--- config.mk ---
export PLATFORM = ihp-sg13g2
export DESIGN_NAME = adc_spi_capture
export DESIGN_NICKNAME = d
export VERILOG_FILES = /design/src/rtl/adc_spi_capture.sv
export SDC_FILE = /design/constraint.sdc
export NUM_CORES = 1
export LEC_CHECK = 0
export BUFFER_PORTS_ARGS = -buffer_cell sg13g2_buf_2
export CORE_MARGIN = 24
export CORE_UTILIZATION = 62
export CTS_CLUSTER_DIAMETER = 150
export CTS_CLUSTER_SIZE = 8
export DETAILED_ROUTE_END_ITERATION = 7
export PLACE_DENSITY = 0.9
export SLEW_MARGIN = 0
export SYNTH_ARGS = -nofsm -noshare
export SYNTH_HDL_FRONTEND = slang
export SYNTH_SLANG_ARGS = --single-unit
--- constraint.sdc ---
create_clock -name clk_i -period 3 [get_ports clk_i]
set_input_delay 0.6 -clock clk_i [delete_from_list [all_inputs] [get_ports clk_i]]
set_output_delay 0.6 -clock clk_i [all_outputs]
set_load 0.005 [all_outputs]
--- src/rtl/adc_spi_capture.sv ---
// Multi-channel serial ADC capture. Generates cs_n/sclk from clk at a fixed
// sample rate, shifts one frame per channel in parallel, extracts the payload
// and optionally converts offset-binary to two's complement.
module adc_spi_capture #(
   parameter int CHANNELS      = 2,
   parameter int FRAME_BITS    = 16,
   parameter int LEAD_BITS     = 4,
   parameter int DATA_BITS     = 12,
   parameter int CLK_DIV       = 4,
   parameter int QUIET_CYC     = 8,
   parameter int SAMPLE_PERIOD = 2268,
   parameter int SIGNED_OUT    = 1
) (
   input  logic                          clk_i,
   input  logic                          reset_i,
   input  logic                          enable_i,
   input  logic [CHANNELS-1:0]           sdata_i,
   output logic                          cs_n_o,
   output logic                          sclk_o,
   output logic [CHANNELS*DATA_BITS-1:0] d_out_o,
   output logic                          valid_o,
   output logic                          busy_o
);

   localparam int TW      = $clog2(SAMPLE_PERIOD + 1);
   localparam int CNT_MAX = (CLK_DIV > QUIET_CYC) ? CLK_DIV : QUIET_CYC;
   localparam int CW      = $clog2(CNT_MAX + 1);
   localparam int BW      = $clog2(FRAME_BITS + 1);
   localparam int PL_MSB  = FRAME_BITS - 1 - LEAD_BITS;

   localparam logic [TW-1:0] TMR_LAST   = TW'(SAMPLE_PERIOD - 1);
   localparam logic [CW-1:0] DIV_LAST   = CW'(CLK_DIV - 1);
   localparam logic [CW-1:0] QUIET_LAST = CW'(QUIET_CYC - 1);
   localparam logic [BW-1:0] BIT_LAST   = BW'(FRAME_BITS - 1);

   typedef enum logic [2:0] {IDLE, SETUP, SHIFT, HOLD, QUIET} state_t;

   state_t                                state_q, state_d;
   logic [TW-1:0]                         timer_q, timer_d;
   logic                                  tick_q, tick_d;
   logic [CW-1:0]                         cnt_q, cnt_d;
   logic [BW-1:0]                         bit_q, bit_d;
   logic [CHANNELS-1:0][FRAME_BITS-1:0]   sh_q, sh_d;
   logic                                  cs_n_q, cs_n_d;
   logic                                  sclk_q, sclk_d;
   logic [CHANNELS*DATA_BITS-1:0]         dout_q, dout_d;
   logic                                  valid_q, valid_d;
   logic                                  busy_q, busy_d;
   logic [DATA_BITS-1:0]                  pl;
   logic                                  div_done;

   // Sample timer: free-runs while enabled, the wrap is registered as the tick
   // so the frame starts one cycle after the wrap.
   always_comb begin
      timer_d = '0;
      tick_d  = 1'b0;
      if (enable_i) begin
         tick_d  = (timer_q == TMR_LAST);
         timer_d = (timer_q == TMR_LAST) ? '0 : timer_q + 1'b1;
      end
   end

   // Frame sequencer: next state, serial clock, shift registers and outputs.
   always_comb begin
      state_d  = state_q;
      cnt_d    = cnt_q;
      bit_d    = bit_q;
      sh_d     = sh_q;
      cs_n_d   = cs_n_q;
      sclk_d   = sclk_q;
      dout_d   = dout_q;
      valid_d  = 1'b0;
      busy_d   = busy_q;
      pl       = '0;
      div_done = (cnt_q == DIV_LAST);
      case (state_q)
         IDLE: begin
            cs_n_d = 1'b1;
            sclk_d = 1'b1;
            if (tick_q) begin
               state_d = SETUP;
               cs_n_d  = 1'b0;
               busy_d  = 1'b1;
               cnt_d   = '0;
               bit_d   = '0;
            end
         end
         SETUP: begin
            if (div_done) begin
               sclk_d  = 1'b0;
               cnt_d   = '0;
               state_d = SHIFT;
            end else begin
               cnt_d = cnt_q + 1'b1;
            end
         end
         SHIFT: begin
            if (div_done) begin
               cnt_d  = '0;
               sclk_d = ~sclk_q;
               // data is captured on the edge that drives sclk high
               if (!sclk_q) begin
                  for (int c = 0; c < CHANNELS; c++)
                     sh_d[c] = {sh_q[c][FRAME_BITS-2:0], sdata_i[c]};
                  bit_d = bit_q + 1'b1;
                  if (bit_q == BIT_LAST) state_d = HOLD;
               end
            end else begin
               cnt_d = cnt_q + 1'b1;
            end
         end
         HOLD: begin
            if (div_done) begin
               cs_n_d  = 1'b1;
               valid_d = 1'b1;
               cnt_d   = '0;
               state_d = QUIET;
               for (int c = 0; c < CHANNELS; c++) begin
                  pl = sh_q[c][PL_MSB -: DATA_BITS];
                  if (SIGNED_OUT != 0) pl[DATA_BITS-1] = ~pl[DATA_BITS-1];
                  dout_d[c*DATA_BITS +: DATA_BITS] = pl;
               end
            end else begin
               cnt_d = cnt_q + 1'b1;
            end
         end
         QUIET: begin
            if (cnt_q == QUIET_LAST) begin
               state_d = IDLE;
               busy_d  = 1'b0;
            end else begin
               cnt_d = cnt_q + 1'b1;
            end
         end
         default: state_d = IDLE;
      endcase
   end

   // State register; reset drops any partial frame immediately.
   always_ff @(posedge clk_i or posedge reset_i) begin
      if (reset_i) begin
         state_q <= IDLE;
         timer_q <= '0;
         tick_q  <= 1'b0;
         cnt_q   <= '0;
         bit_q   <= '0;
         sh_q    <= '0;
         cs_n_q  <= 1'b1;
         sclk_q  <= 1'b1;
         dout_q  <= '0;
         valid_q <= 1'b0;
         busy_q  <= 1'b0;
      end else begin
         state_q <= state_d;
         timer_q <= timer_d;
         tick_q  <= tick_d;
         cnt_q   <= cnt_d;
         bit_q   <= bit_d;
         sh_q    <= sh_d;
         cs_n_q  <= cs_n_d;
         sclk_q  <= sclk_d;
         dout_q  <= dout_d;
         valid_q <= valid_d;
         busy_q  <= busy_d;
      end
   end

   assign cs_n_o  = cs_n_q;
   assign sclk_o  = sclk_q;
   assign d_out_o = dout_q;
   assign valid_o = valid_q;
   assign busy_o  = busy_q;

endmodule

# Word level (Yosys, flattened, before mapping)
# Index checks and enable logic that the tools add are counted.
dict set report op_classes {
  addsub 3
  n_eq_ne 16
  bitwise 3
  n_mux 30
  n_reduce_logical 15
}
# op n
set op_table {}
lappend op_table {{two-way mux 12 bit} 2}
lappend op_table {{two-way mux 3 bit} 7}
lappend op_table {{inequality test 2 bit (second input constant)} 8}
lappend op_table {{two-way mux 5 bit} 3}
lappend op_table {{case mux 3 bit (5 select lines)} 1}
lappend op_table {{adder 12 x 1 -> 12 bit (second input constant)} 1}
lappend op_table {{equality test 12 bit (second input constant)} 1}
lappend op_table {{two-way mux 4 bit} 3}
lappend op_table {{case mux 4 bit (3 select lines)} 1}
lappend op_table {{AND reduction 3 bit} 4}
lappend op_table {{case mux 5 bit (2 select lines)} 1}
lappend op_table {{two-way mux 1 bit} 9}
lappend op_table {{AND reduction 7 bit} 1}
lappend op_table {{equality test 3 x 2 -> 1 bit (second input constant)} 2}
lappend op_table {{nonzero test 2 bit} 3}
lappend op_table {{nonzero test 3 bit} 2}
lappend op_table {{adder 5 x 1 -> 5 bit (second input constant)} 1}
lappend op_table {{equality test 5 x 4 -> 1 bit (second input constant)} 1}
lappend op_table {{adder 4 x 1 -> 4 bit (second input constant)} 1}
lappend op_table {{equality test 4 x 2 -> 1 bit (second input constant)} 1}
lappend op_table {{equality test 4 x 3 -> 1 bit (second input constant)} 1}
lappend op_table {{case mux 1 bit (2 select lines)} 2}
lappend op_table {{AND reduction 2 bit} 2}
lappend op_table {{AND reduction 4 bit} 1}
lappend op_table {{6 further kinds} 8}
dict set report totals {
  reg_bits 77
  input_bits 5
  wordCells 79
  out_inout_bits 28
}

# Logic depth before layout (Yosys ltp)
# Gate-level depths: netlist of the first run.
dict set report depth {
  ltp_word 5
  mapped_depth 7
}

# Worst setup path before layout of the first run
# No wires, ideal clock.
dict set report synth_timing {
  path_type {reg-to-reg}
  from {reg cnt_q[0]}
  to {reg dout_q[10] (netlist: d_out_o[10])}
  synth_period_minus_slack_ps 1024
  setup_ps 122
  arrival_ps 902
  setup_slack_ps 1976
  n_path_buf 2
  stages_incl_launch_ff 6
  cell_sequence {dfrbpq_1 nand3b_1 nor4_1 buf_4 buf_8 mux2_1}
}
dict set report synth_via {
  elab_chain_len 2
}
# element line_no
set synth_rtl {}
lappend synth_rtl {{from (decl)} 41} ;# logic [CW-1:0] cnt_q, cnt_d;
lappend synth_rtl {{from (signal assigned)} 157} ;# cnt_q <= cnt_d;
lappend synth_rtl {{equality test 4 x 2 -> 1 bit} 75} ;# div_done = (cnt_q == DIV_LAST);
lappend synth_rtl {{AND reduction 2 bit (no source line)} n/a}
lappend synth_rtl {{to (signal assigned)} 162} ;# dout_q <= dout_d;
lappend synth_rtl {{to (decl)} 46} ;# logic [CHANNELS*DATA_BITS-1:0] dout_q, dout_d;
# Every way passes these cells.
# A chain may end at the register's enable or synchronous reset.

# Worst setup path in the final report of the first run
dict set report layout_timing {
  from {reg cnt_q[0]}
  to {reg dout_q[0] (netlist: d_out_o[0])}
}
# The elaborated chain is that of the path after synthesis.

==> results of run 1 <==
==> flip-flops by register name, summed over array words and instances, names as in the netlist <==
register  flops
bit_q         5
busy_o        1
cnt_q         4
cs_n_o        1
d_out_o      24
sclk_o        1
sh_q         24
state_q       3
tick_q        1
timer_q      12
valid_o       1
==> worst max-delay path by stage <==
stage / start / endpoint / slack [ps] / depth (start not counted)
global placement: reset_i / bit_q[1] / 1410 / 5
floorplan: reset_i / bit_q[0] / 850 / 1
CTS: cnt_q[0] / d_out_o[0] / 1210 / 5
global route: cnt_q[0] / d_out_o[0] / 1010 / 5
finish: cnt_q[0] / d_out_o[0] / 1180 / 5
detailed placement: cnt_q[0] / d_out_o[14] / 1300 / 5
==> per-stage QoR <==
| stage | instances | total power, W | cell area, µm² | hold slack, ps | utilization |
|---|---|---|---|---|---|
| after detailed placement | 329 | 0.00143 | 6480 | 270 | 0.687 |
| after global placement | 329 | 0.00143 | 6480 | 259 | 0.687 |
| after floorplan | 283 | 0.00142 | 6240 | 247 | - |
| after global routing | 349 | 0.00213 | 6890 | 295 | 0.730 |
| after CTS | 349 | 0.00209 | 6890 | 278 | 0.730 |
| final | 349 | 0.00208 | 6890 | 284 | 0.730 |
==> critical path, delay by kind of cell, from the launching register on <==
| kind | cells | cell delay [ps] |
|---|---|---|
| AND/OR/NAND/NOR | 2 | 760 |
| buffers and inverters | 2 | 480 |
| flip-flops | 1 | 230 |
| multiplexers | 1 | 220 |
==> report_power, final <==
group,switching (W),internal (W)
registers,0.00000403,0.00139
clock network,0.000258,0.000404
logic,0.0000171,0.00000643
total,0.000280,0.00180
==> layer usage <==
layer	GRT usage	vias to the layer above
Metal5	0	-
Metal4	0.000840	0
Metal3	0.0889	84
Metal2	0.185	1088
Metal1	-	1180
==> kinds of logic (layout without fill, tap and decap cells) <==
group           Yosys count  in the layout  share of synthesized area
flops                    77             77                      0.605
compound gates           30             30                     0.0471
buf+inv                  25             91                     0.0494
mux                      49             49                      0.143
simple gates             90             90                      0.128
xor+xnor                 12             12                     0.0279
==> layout make-up <==
cell class / count / area [µm²] / share of cell area
Multi-Input combinational cell: 181 / 2160 / 0.313
Inverter: 13 / 70.8 / 0.0103
Clock buffer: 17 / 392 / 0.0569
Clock inverter: 3 / 16.3 / 0.00237
Timing Repair Buffer: 58 / 481 / 0.0698
Sequential cell: 77 / 3770 / 0.548
==> layout by cell type (no fill, tap or decap), types with 4 or more instances in the layout <==
cell type,count
buf_8,16
a21o_1,4
nand2b_1,7
buf_1,25
and2_1,4
o21ai_1,11
buf_2,33
nor4_1,9
nor3_1,10
inv_1,16
or2_1,4
a21oi_1,13
dfrbpq_1,77
xnor2_1,9
nor2_1,22
mux2_1,49
nand3_1,11
nand2_1,13
==> results.md, run 1 <==
- Share of cells above drive strength 1: 0.143
- Yosys warns: 1
- WL Metal4: 377 µm
- Reg2Reg Capture Point: d_out_o[0]
- Setup CP Type: flip-flop to flip-flop
- WL/cell: 28.4 µm
- Vias in the first global route: 2,419
- R2R depth: 5
- RSZ-0062 raised after global routing: no
- Gate Count Post-Synth: 283
- Slew Limit Fails: 0
- IO buf count: 32
- TritonRoute pass-1 iters: 4
- Most used cell, CP: buf_1
- Cell Chain, Critical Path: nand3b_1 -> nor4_1 -> buf_1 -> buf_1 -> mux2_1
- Hold Crit Class: flip-flop to flip-flop
- First-iteration detailed-routing DRC count: 214
- Synthesized area per cell: 22.0 µm²
- CTS tree: done
- Die W: 148 µm
- Post-DRT Antenna Nets: 0
- Tcrit/Tclk final: 0.607
- Vias per std cell: 6.74
- Tightest Pin Transition: 470 ps
- Max Root-Sink Buffers: 2
- CTS clk-pin slew, worst paths: 30 ps
- Postcts setup bufs: 0
- Core area: 0.00943 mm²
- Setup violators final: 0
- Wl on Metal2: 5630 µm
- GRT Total Usage: 0.0659
- Commonest cells post-synth: dfrbpq_1 (77), mux2_1 (49), nor2_1 (22)
- I/O pin cnt: 33
- CP required: 3210 ps
- Pwr dens: 302 mW/mm²
- Hpwl dp: 7080 µm
- Worst Skew: 7.40 ps
- Hold depth: 1
- Cts hold-fix bufs: 0
- Worst setup margin: 1180 ps
- Final min period: 1820 ps
- Clk sink count: 77
- Root Buffer: buf_4
- TNS Setup: 0 ps
- Post-cts sizing count: 0
- Hold Startpoint: sh_q[11]
- Num tapcells: 0
- Initial antenna violation count: 0
- Cell taking the most area after synthesis: dfrbpq_1
- Library cells used by synthesis: 29
- Post-synth top area share: 0.605
- Vias: 2,352
- Pleak: 211 nW
- Crit-path max FO: 8
- Full die area: 0.0220 mm²
- Row Count: 25
- Max-fanout violation count: 1
- H-tree depth: 4
- Die Ht: 148 µm
- Final Hold Violating Endpoints: 0
- Ant. Diodes: 0
- RR Startpoint: cnt_q[0]
- RePlAce Congestion: 0.497
- P&R area growth vs syn: 10.4%
- Total CTS buffers: 17
- Critical Path Sink Type: flip-flop
- Routed wire length: 9920 µm
- Relative slew margins: 0.813
- Crit path DAT: 2030 ps
- Synth Flop Type: dfrbpq_1
- Slowest cell on the critical path: nor4_1
- Pre-CTS setup slack: 1300 ps
- Starting Density: 0.661
- FF+latch count, synth: 77
- Largest net degree at the start of global routing: 17
- Startpoint Class: flip-flop
- Peak Freq: 0.550 GHz
- Post-Syn Area: 0.00624 mm²
- Crit path largest cell delay: 470 ps
- Hold EP: d_out_o[11]
- Final-layout fill cell count: 362
- First-pass GRT wire length: 16,200 µm
- Fin nets: 353
- # DRC: 0
- Top layer in use: Metal4
- Metal3 wire length: 3920 µm
- Reg-to-reg setup timing slack: 1180 ps
- Max Cap Violations: 0
- Clk Latency, worst-skew pair: 330 ps
- Most common cell in the synthesized netlist: dfrbpq_1
- Post-Syn Nets: 288
- Failing checks: fanout limit
- Status: complete, but fails checks
- Total gr overflow: 0
- Ranking of synthesized cells by area: dfrbpq_1 (60%), mux2_1 (14%), nor2_1 (2.6%)
- Register area share after synthesis: 0.605
- Max IR drop VDD: 2.46 mV
Power figures use the tool's default switching activity.
==> run 2, diff against run 1 <==
- ABC_AREA: default -> 1
- CORE_UTILIZATION: 62 -> 52
- PLACE_DENSITY: 0.9 -> 0.81
- clock period: 3 -> 1.6 ns (I/O delays scaled with it)
==> results.md, run 2 <==
- Yosys warns: 1 (unchanged)
- Peak Freq: 0.754 GHz (+37%)
- Slew Limit Fails: 0 (unchanged)
- Num tapcells: 0 (unchanged)
- Reg-to-reg setup timing slack: 270 ps (-910 ps)
- Clk sink count: 77 (unchanged)
- Worst Skew: 4.52 ps (-2.88 ps)
- Final min period: 1330 ps (-493 ps)
- Post-DRT Antenna Nets: 0 (unchanged)
- Hpwl dp: 7140 µm (+0.88%)
- Total gr overflow: 0 (unchanged)
- Critical Path Sink Type: flip-flop
- Most frequent cells in the layout: nand2_1 (78), dfrbpq_1 (77), o21ai_1 (58), inv_1 (51), buf_2 (35)
- Commonest non-fill, non-tap cell in the layout: nand2_1
- Fin nets: 426 (+21%)
- Most common cell in the synthesized netlist: nand2_1
- Vias in the first global route: 2,523 (+4.3%)
- CP required: 1800 ps (-1410 ps)
- Die Ht: 156 µm (+4.9%)
- Starting Density: 0.548 (-0.113)
- Ranking of synthesized cells by area: dfrbpq_1 (63%), nand2_1 (9.4%), o21ai_1 (8.7%)
- Synthesized area per cell: 17.2 µm² (-22%)
- Die W: 156 µm (+4.9%)
- Post-cts sizing count: 0 (unchanged)
- Row Count: 27 (+8.0%)
- Full die area: 0.0242 mm² (+10%)
- Routed wire length: 9380 µm (-5.4%)
- Register area share after synthesis: 0.627 (+0.0221)
- Post-Syn Nets: 355 (+23%)
- Cts hold-fix bufs: 0 (unchanged)
- Largest net degree at the start of global routing: 17 (unchanged)
- Hold Crit Class: primary input to flip-flop
- Postcts setup bufs: 0 (unchanged)
- CTS tree: done
- Max Cap Violations: 0 (unchanged)
- Max Root-Sink Buffers: 2 (unchanged)
- First-iteration detailed-routing DRC count: 147 (-31%)
- Synth Flop Type: dfrbpq_1
- Max IR drop VDD: 14.6 mV (+490%)
- Vias: 2,496 (+6.1%)
- Cell taking the most area after synthesis: dfrbpq_1
- Tcrit/Tclk final: 0.829 (+0.223)
- Hold slack final: 166 ps (-117 ps)
- RePlAce Congestion: 0.486 (-2.2%)
- Startpoint Class: flip-flop
- Tightest Pin Transition: 240 ps (-230 ps)
- Failing checks: fanout limit
- First-pass GRT wire length: 15,300 µm (-5.5%)
- IO buf count: 32 (unchanged)
- Placement Cell Area: 0.00639 mm² (-1.4%)
- TNS Setup: 0 ps (unchanged)
- Final instance area: 0.00680 mm² (-1.3%)
- Total CTS buffers: 17 (unchanged)
- Vias per std cell: 5.91 (-12%)
- Initial antenna violation count: 0 (unchanged)
- Final Hold Violating Endpoints: 0 (unchanged)
- Worst setup margin: 273 ps (-907 ps)
- Crit path DAT: 1520 ps (-510 ps)
- TritonRoute pass-1 iters: 5 (+1)
- P&R area growth vs syn: 13.0%
- I/O pin cnt: 33 (unchanged)
- RSZ-0062 raised after global routing: no
- Share of cells above drive strength 1: 0.168 (+0.0250)
- Ant. Diodes: 0 (unchanged)
- Post-synth top area share: 0.627 (+0.0221)
- GRT Total Usage: 0.0558 (-0.0101)
- Setup CP Type: flip-flop to flip-flop
- Status: complete, but fails checks
- WL/cell: 22.2 µm (-22%)
- Core area: 0.0110 mm² (+16%)
- Pwr dens: 761 mW/mm² (+150%)
- Pleak: 300 nW (+42%)
- Crit-path max FO: 8 (unchanged)
- CTS clk-pin slew, worst paths: 30 ps (about the same)
- Commonest cells post-synth: nand2_1 (78), dfrbpq_1 (77), o21ai_1 (58)
- # DRC: 0 (unchanged)
- Setup violators final: 0 (unchanged)
- Pre-CTS setup slack: 271 ps (-1030 ps)
- Max-fanout violation count: 1 (unchanged)
- Gate Count Post-Synth: 350 (+24%)
- Post-Syn Area: 0.00602 mm² (-3.5%)
- FF+latch count, synth: 77 (unchanged)
- Library cells used by synthesis: 23 (-21%)
- Relative slew margins: 0.904 (+0.0916)
- Clk Latency, worst-skew pair: 330 ps (about the same)
- H-tree depth: 4 (unchanged)
- Root Buffer: buf_4
-- run 2: cell types whose count changed in the layout (fill, tap and decap cells not counted), moves of 8 or more --
cell	change
xnor2_1	-8
inv_1	+35
nand2_1	+65
o21ai_1	+47
mux2_1	-49
nor4_1	-8
-- run 2: final cells by class --
cell class	count	area, µm²
Fill cell	549	4170
Sequential cell	77	3770
Multi-Input combinational cell	208	1770
Timing Repair Buffer	63	543
Clock buffer	17	392
Inverter	54	312
Clock inverter	3	16.3
-- run 2: per-stage QoR --
step	util	total power, W	instances
floorplan	-	0.00371	350
finish	0.620	0.00517	422
CTS	0.620	0.00521	422
global placement	0.583	0.00391	402
global route	0.620	0.00541	422
detailed placement	0.583	0.00396	402
-- run 2: critical path: stages, from the launching register on --
cell and delay, ps:
dfrbpq_1 240, inv_2 60, nor3_2 180, nand2_2 90, nor2_2 140, buf_4 170, buf_1 160, nand2_1 100
o21ai_1 50
-- run 2: cells by family after synthesis --
kind of cell / Yosys count / share of synthesized area
flops: 77 / 0.627
simple gates: 138 / 0.186
buf+inv: 65 / 0.0799
compound gates: 69 / 0.105
xor+xnor: 1 / 0.00241
-- run 2: per-layer routing --
metal | track usage | part of all wire | up-vias | wire (µm)
Metal1 | - | - | 1321 | -
Metal4 | 0.00133 | 0.036 | 0 | 336
Metal5 | 0 | 0 | - | 0
Metal2 | 0.146 | 0.55 | 1111 | 5140
Metal3 | 0.0834 | 0.42 | 64 | 3900
-- run 2: where the power goes --
| part | total, W | internal (W) | switching, W |
|---|---|---|---|
| Clock | 0.00124 | 0.000758 | 0.000483 |
| Sequential | 0.00318 | 0.00305 | 0.000135 |
| Combinational | 0.000752 | 0.000288 | 0.000465 |
-- run 2: path summary, 6_finish.rpt --
kind / startpoint / to / cells after the start
max in group asynchronous: reset_i / timer_q[6] / 4
setup / recovery: state_q[1] / sh_q[23] / 8
setup reg to reg: state_q[1] / sh_q[23] / 8
min in group asynchronous: reset_i / valid_o / 2
hold reg to reg: sh_q[27] / d_out_o[23] / 1
hold / removal: enable_i / timer_q[10] / 3
==> run 3, diff against run 2 <==
- CORE_UTILIZATION: 52 -> 58
- PLACE_DENSITY: 0.81 -> 0.86
- clock period: 1.6 -> 1.3 ns (I/O delays scaled with it)
==> results.md, run 3 (synthesized netlist as in run 2, its figures left out) <==
- Status: complete, but fails checks
- Failing checks: fanout limit
- Startpoint Class: flip-flop
- Cell Count, Final, Fillers Out: 429 (+1.7%)
- Core area: 0.0100 mm² (-8.9%)
- Slew Limit Fails: 0 (unchanged)
- Num tapcells: 0 (unchanged)
- Total CTS buffers: 17 (unchanged)
- Routed wire length: 9510 µm (+1.4%)
- Hpwl dp: 7200 µm (+0.88%)
- Max-fanout violation count: 1 (unchanged)
- Ant. Diodes: 0 (unchanged)
- Hold Crit Class: primary input to flip-flop
- Final Core Density: 0.684 (+0.0643)
- First-pass GRT wire length: 15,500 µm (+1.4%)
- Relative slew margins: 0.906 (+0.00139)
- Hold slack final: 92.1 ps (-74.2 ps)
- Root Buffer: buf_4
- Clk sink count: 77 (unchanged)
- Starting Density: 0.602 (+0.0533)
- Placed cell count: 407 (+1.2%)
- Vias per std cell: 5.81 (-1.8%)
- Cts hold-fix bufs: 0 (unchanged)
- Setup CP Type: flip-flop to flip-flop
- GRT Total Usage: 0.0620 (+0.00618)
- Crit-path max FO: 8 (unchanged)
- Post-DRT Antenna Nets: 0 (unchanged)
- Max Root-Sink Buffers: 2 (unchanged)
- Worst Skew: 4.06 ps (-0.460 ps)
- RePlAce Congestion: 0.461 (-5.1%)
- Metal3 wire length: 3770 µm (-3.2%)
- Critical Path Sink Type: flip-flop
- CTS tree: done
- WL/cell: 22.2 µm (-0.30%)
- First-iteration detailed-routing DRC count: 145 (-1.4%)
- H-tree depth: 4 (unchanged)
- TNS Setup: 0 ps (unchanged)
- Tcrit/Tclk final: 0.907 (+0.0775)
- Pleak: 238 nW (-21%)
- Final min period: 1180 ps (-148 ps)
- Most frequent cells in the layout: nand2_1 (78), dfrbpq_1 (77), o21ai_1 (58), inv_1 (51), buf_2 (37)
- Tightest Pin Transition: 236 ps (-3.49 ps)
- I/O pin cnt: 33 (unchanged)
- Max IR drop VDD: 17.0 mV (+17%)
- Setup violators final: 0 (unchanged)
- CTS clk-pin slew, worst paths: 30 ps (about the same)
- # DRC: 0 (unchanged)
- Initial antenna violation count: 0 (unchanged)
- Crit path DAT: 1380 ps (-140 ps)
- TritonRoute pass-1 iters: 4 (-1)
- Largest net degree at the start of global routing: 17 (unchanged)
- Full die area: 0.0225 mm² (-7.2%)
- Clk Latency, worst-skew pair: 340 ps (about the same)
- WL Metal4: 247 µm (-26%)
- Peak Freq: 0.848 GHz (+13%)
- P&R area growth vs syn: 13.7%
- Share of cells above drive strength 1: 0.166 (-0.00275)
- Row Count: 26 (-3.7%)
- Die Ht: 150 µm (-3.7%)
- Vias: 2,491 (-0.20%)
- Die W: 150 µm (-3.7%)
- Total gr overflow: 0 (unchanged)
- Max Cap Violations: 0 (unchanged)
- Fin nets: 433 (+1.6%)
- Final Hold Violating Endpoints: 0 (unchanged)
- R2R depth: 8 (unchanged)
- CP required: 1500 ps (-300 ps)
- Commonest non-fill, non-tap cell in the layout: nand2_1
- RSZ-0062 raised after global routing: no
- Hold depth: 3 (unchanged)
- IO buf count: 32 (unchanged)
- Pwr dens: 938 mW/mm² (+23%)
- Wl on Metal2: 5490 µm (+6.7%)
- Vias in the first global route: 2,539 (+0.63%)
-- run 3: cell types whose count changed in the layout (fill, tap and decap cells not counted) --
cell	delta
buf_2	+2
buf_4	-2
buf_1	+7
-- run 3: metrics by stage --
stage / area (µm²) / total power [W] / worst slack [ps]
floorplan: 6020 / 0.00457 / 163
detailed placement: 6420 / 0.00490 / 106
CTS: 6820 / 0.00643 / 64.3
finish: 6840 / 0.00641 / 121
global placement: 6410 / 0.00482 / 189
global route: 6840 / 0.00669 / 3.31
-- run 3: area by class of cell --
| class | instances | area, µm² |
|---|---|---|
| flip-flops and latches | 77 | 3770 |
| fillers | 468 | 3160 |
| multi-input cells | 208 | 1770 |
| repair buffers | 70 | 582 |
| clock buffers | 17 | 392 |
| inverters | 54 | 312 |
| clock inverters | 3 | 16.3 |
-- run 3: routing by layer --
metal,up-vias,global-route usage,share of wire
Metal1,1337,-,-
Metal2,1114,0.169,0.58
Metal5,-,0,0
Metal4,0,0.00207,0.026
Metal3,40,0.0871,0.40
-- run 3: worst paths after layout --
kind	start	endpoint	slack, ps
hold / removal	sdata_i[0]	sh_q[0]	90
min in group asynchronous	reset_i	sh_q[8]	330
setup reg to reg	state_q[1]	sh_q[1]	120
hold reg to reg	sh_q[27]	d_out_o[23]	280
setup / recovery	state_q[1]	sh_q[1]	120
max in group asynchronous	reset_i	d_out_o[14]	570
-- run 3: critical path: stages (launching register included) --
cell and delay (ps):
dfrbpq_1 250, inv_2 60, nor3_2 90, nand2_2 80
nor2_2 80, buf_2 130, buf_1 180, nand2_1 100
o21ai_1 60
-- run 3: where the power goes --
group | internal [W] | switching (W)
Sequential | 0.00375 | 0.000167
Clock | 0.000934 | 0.000596
Combinational | 0.000367 | 0.000600
-- run 3: repair_timing --
action                     4_1_cts  5_1_grt
gates resized for setup          0        0
setup endpoints to repair        0       15
setup buffers                    0        2
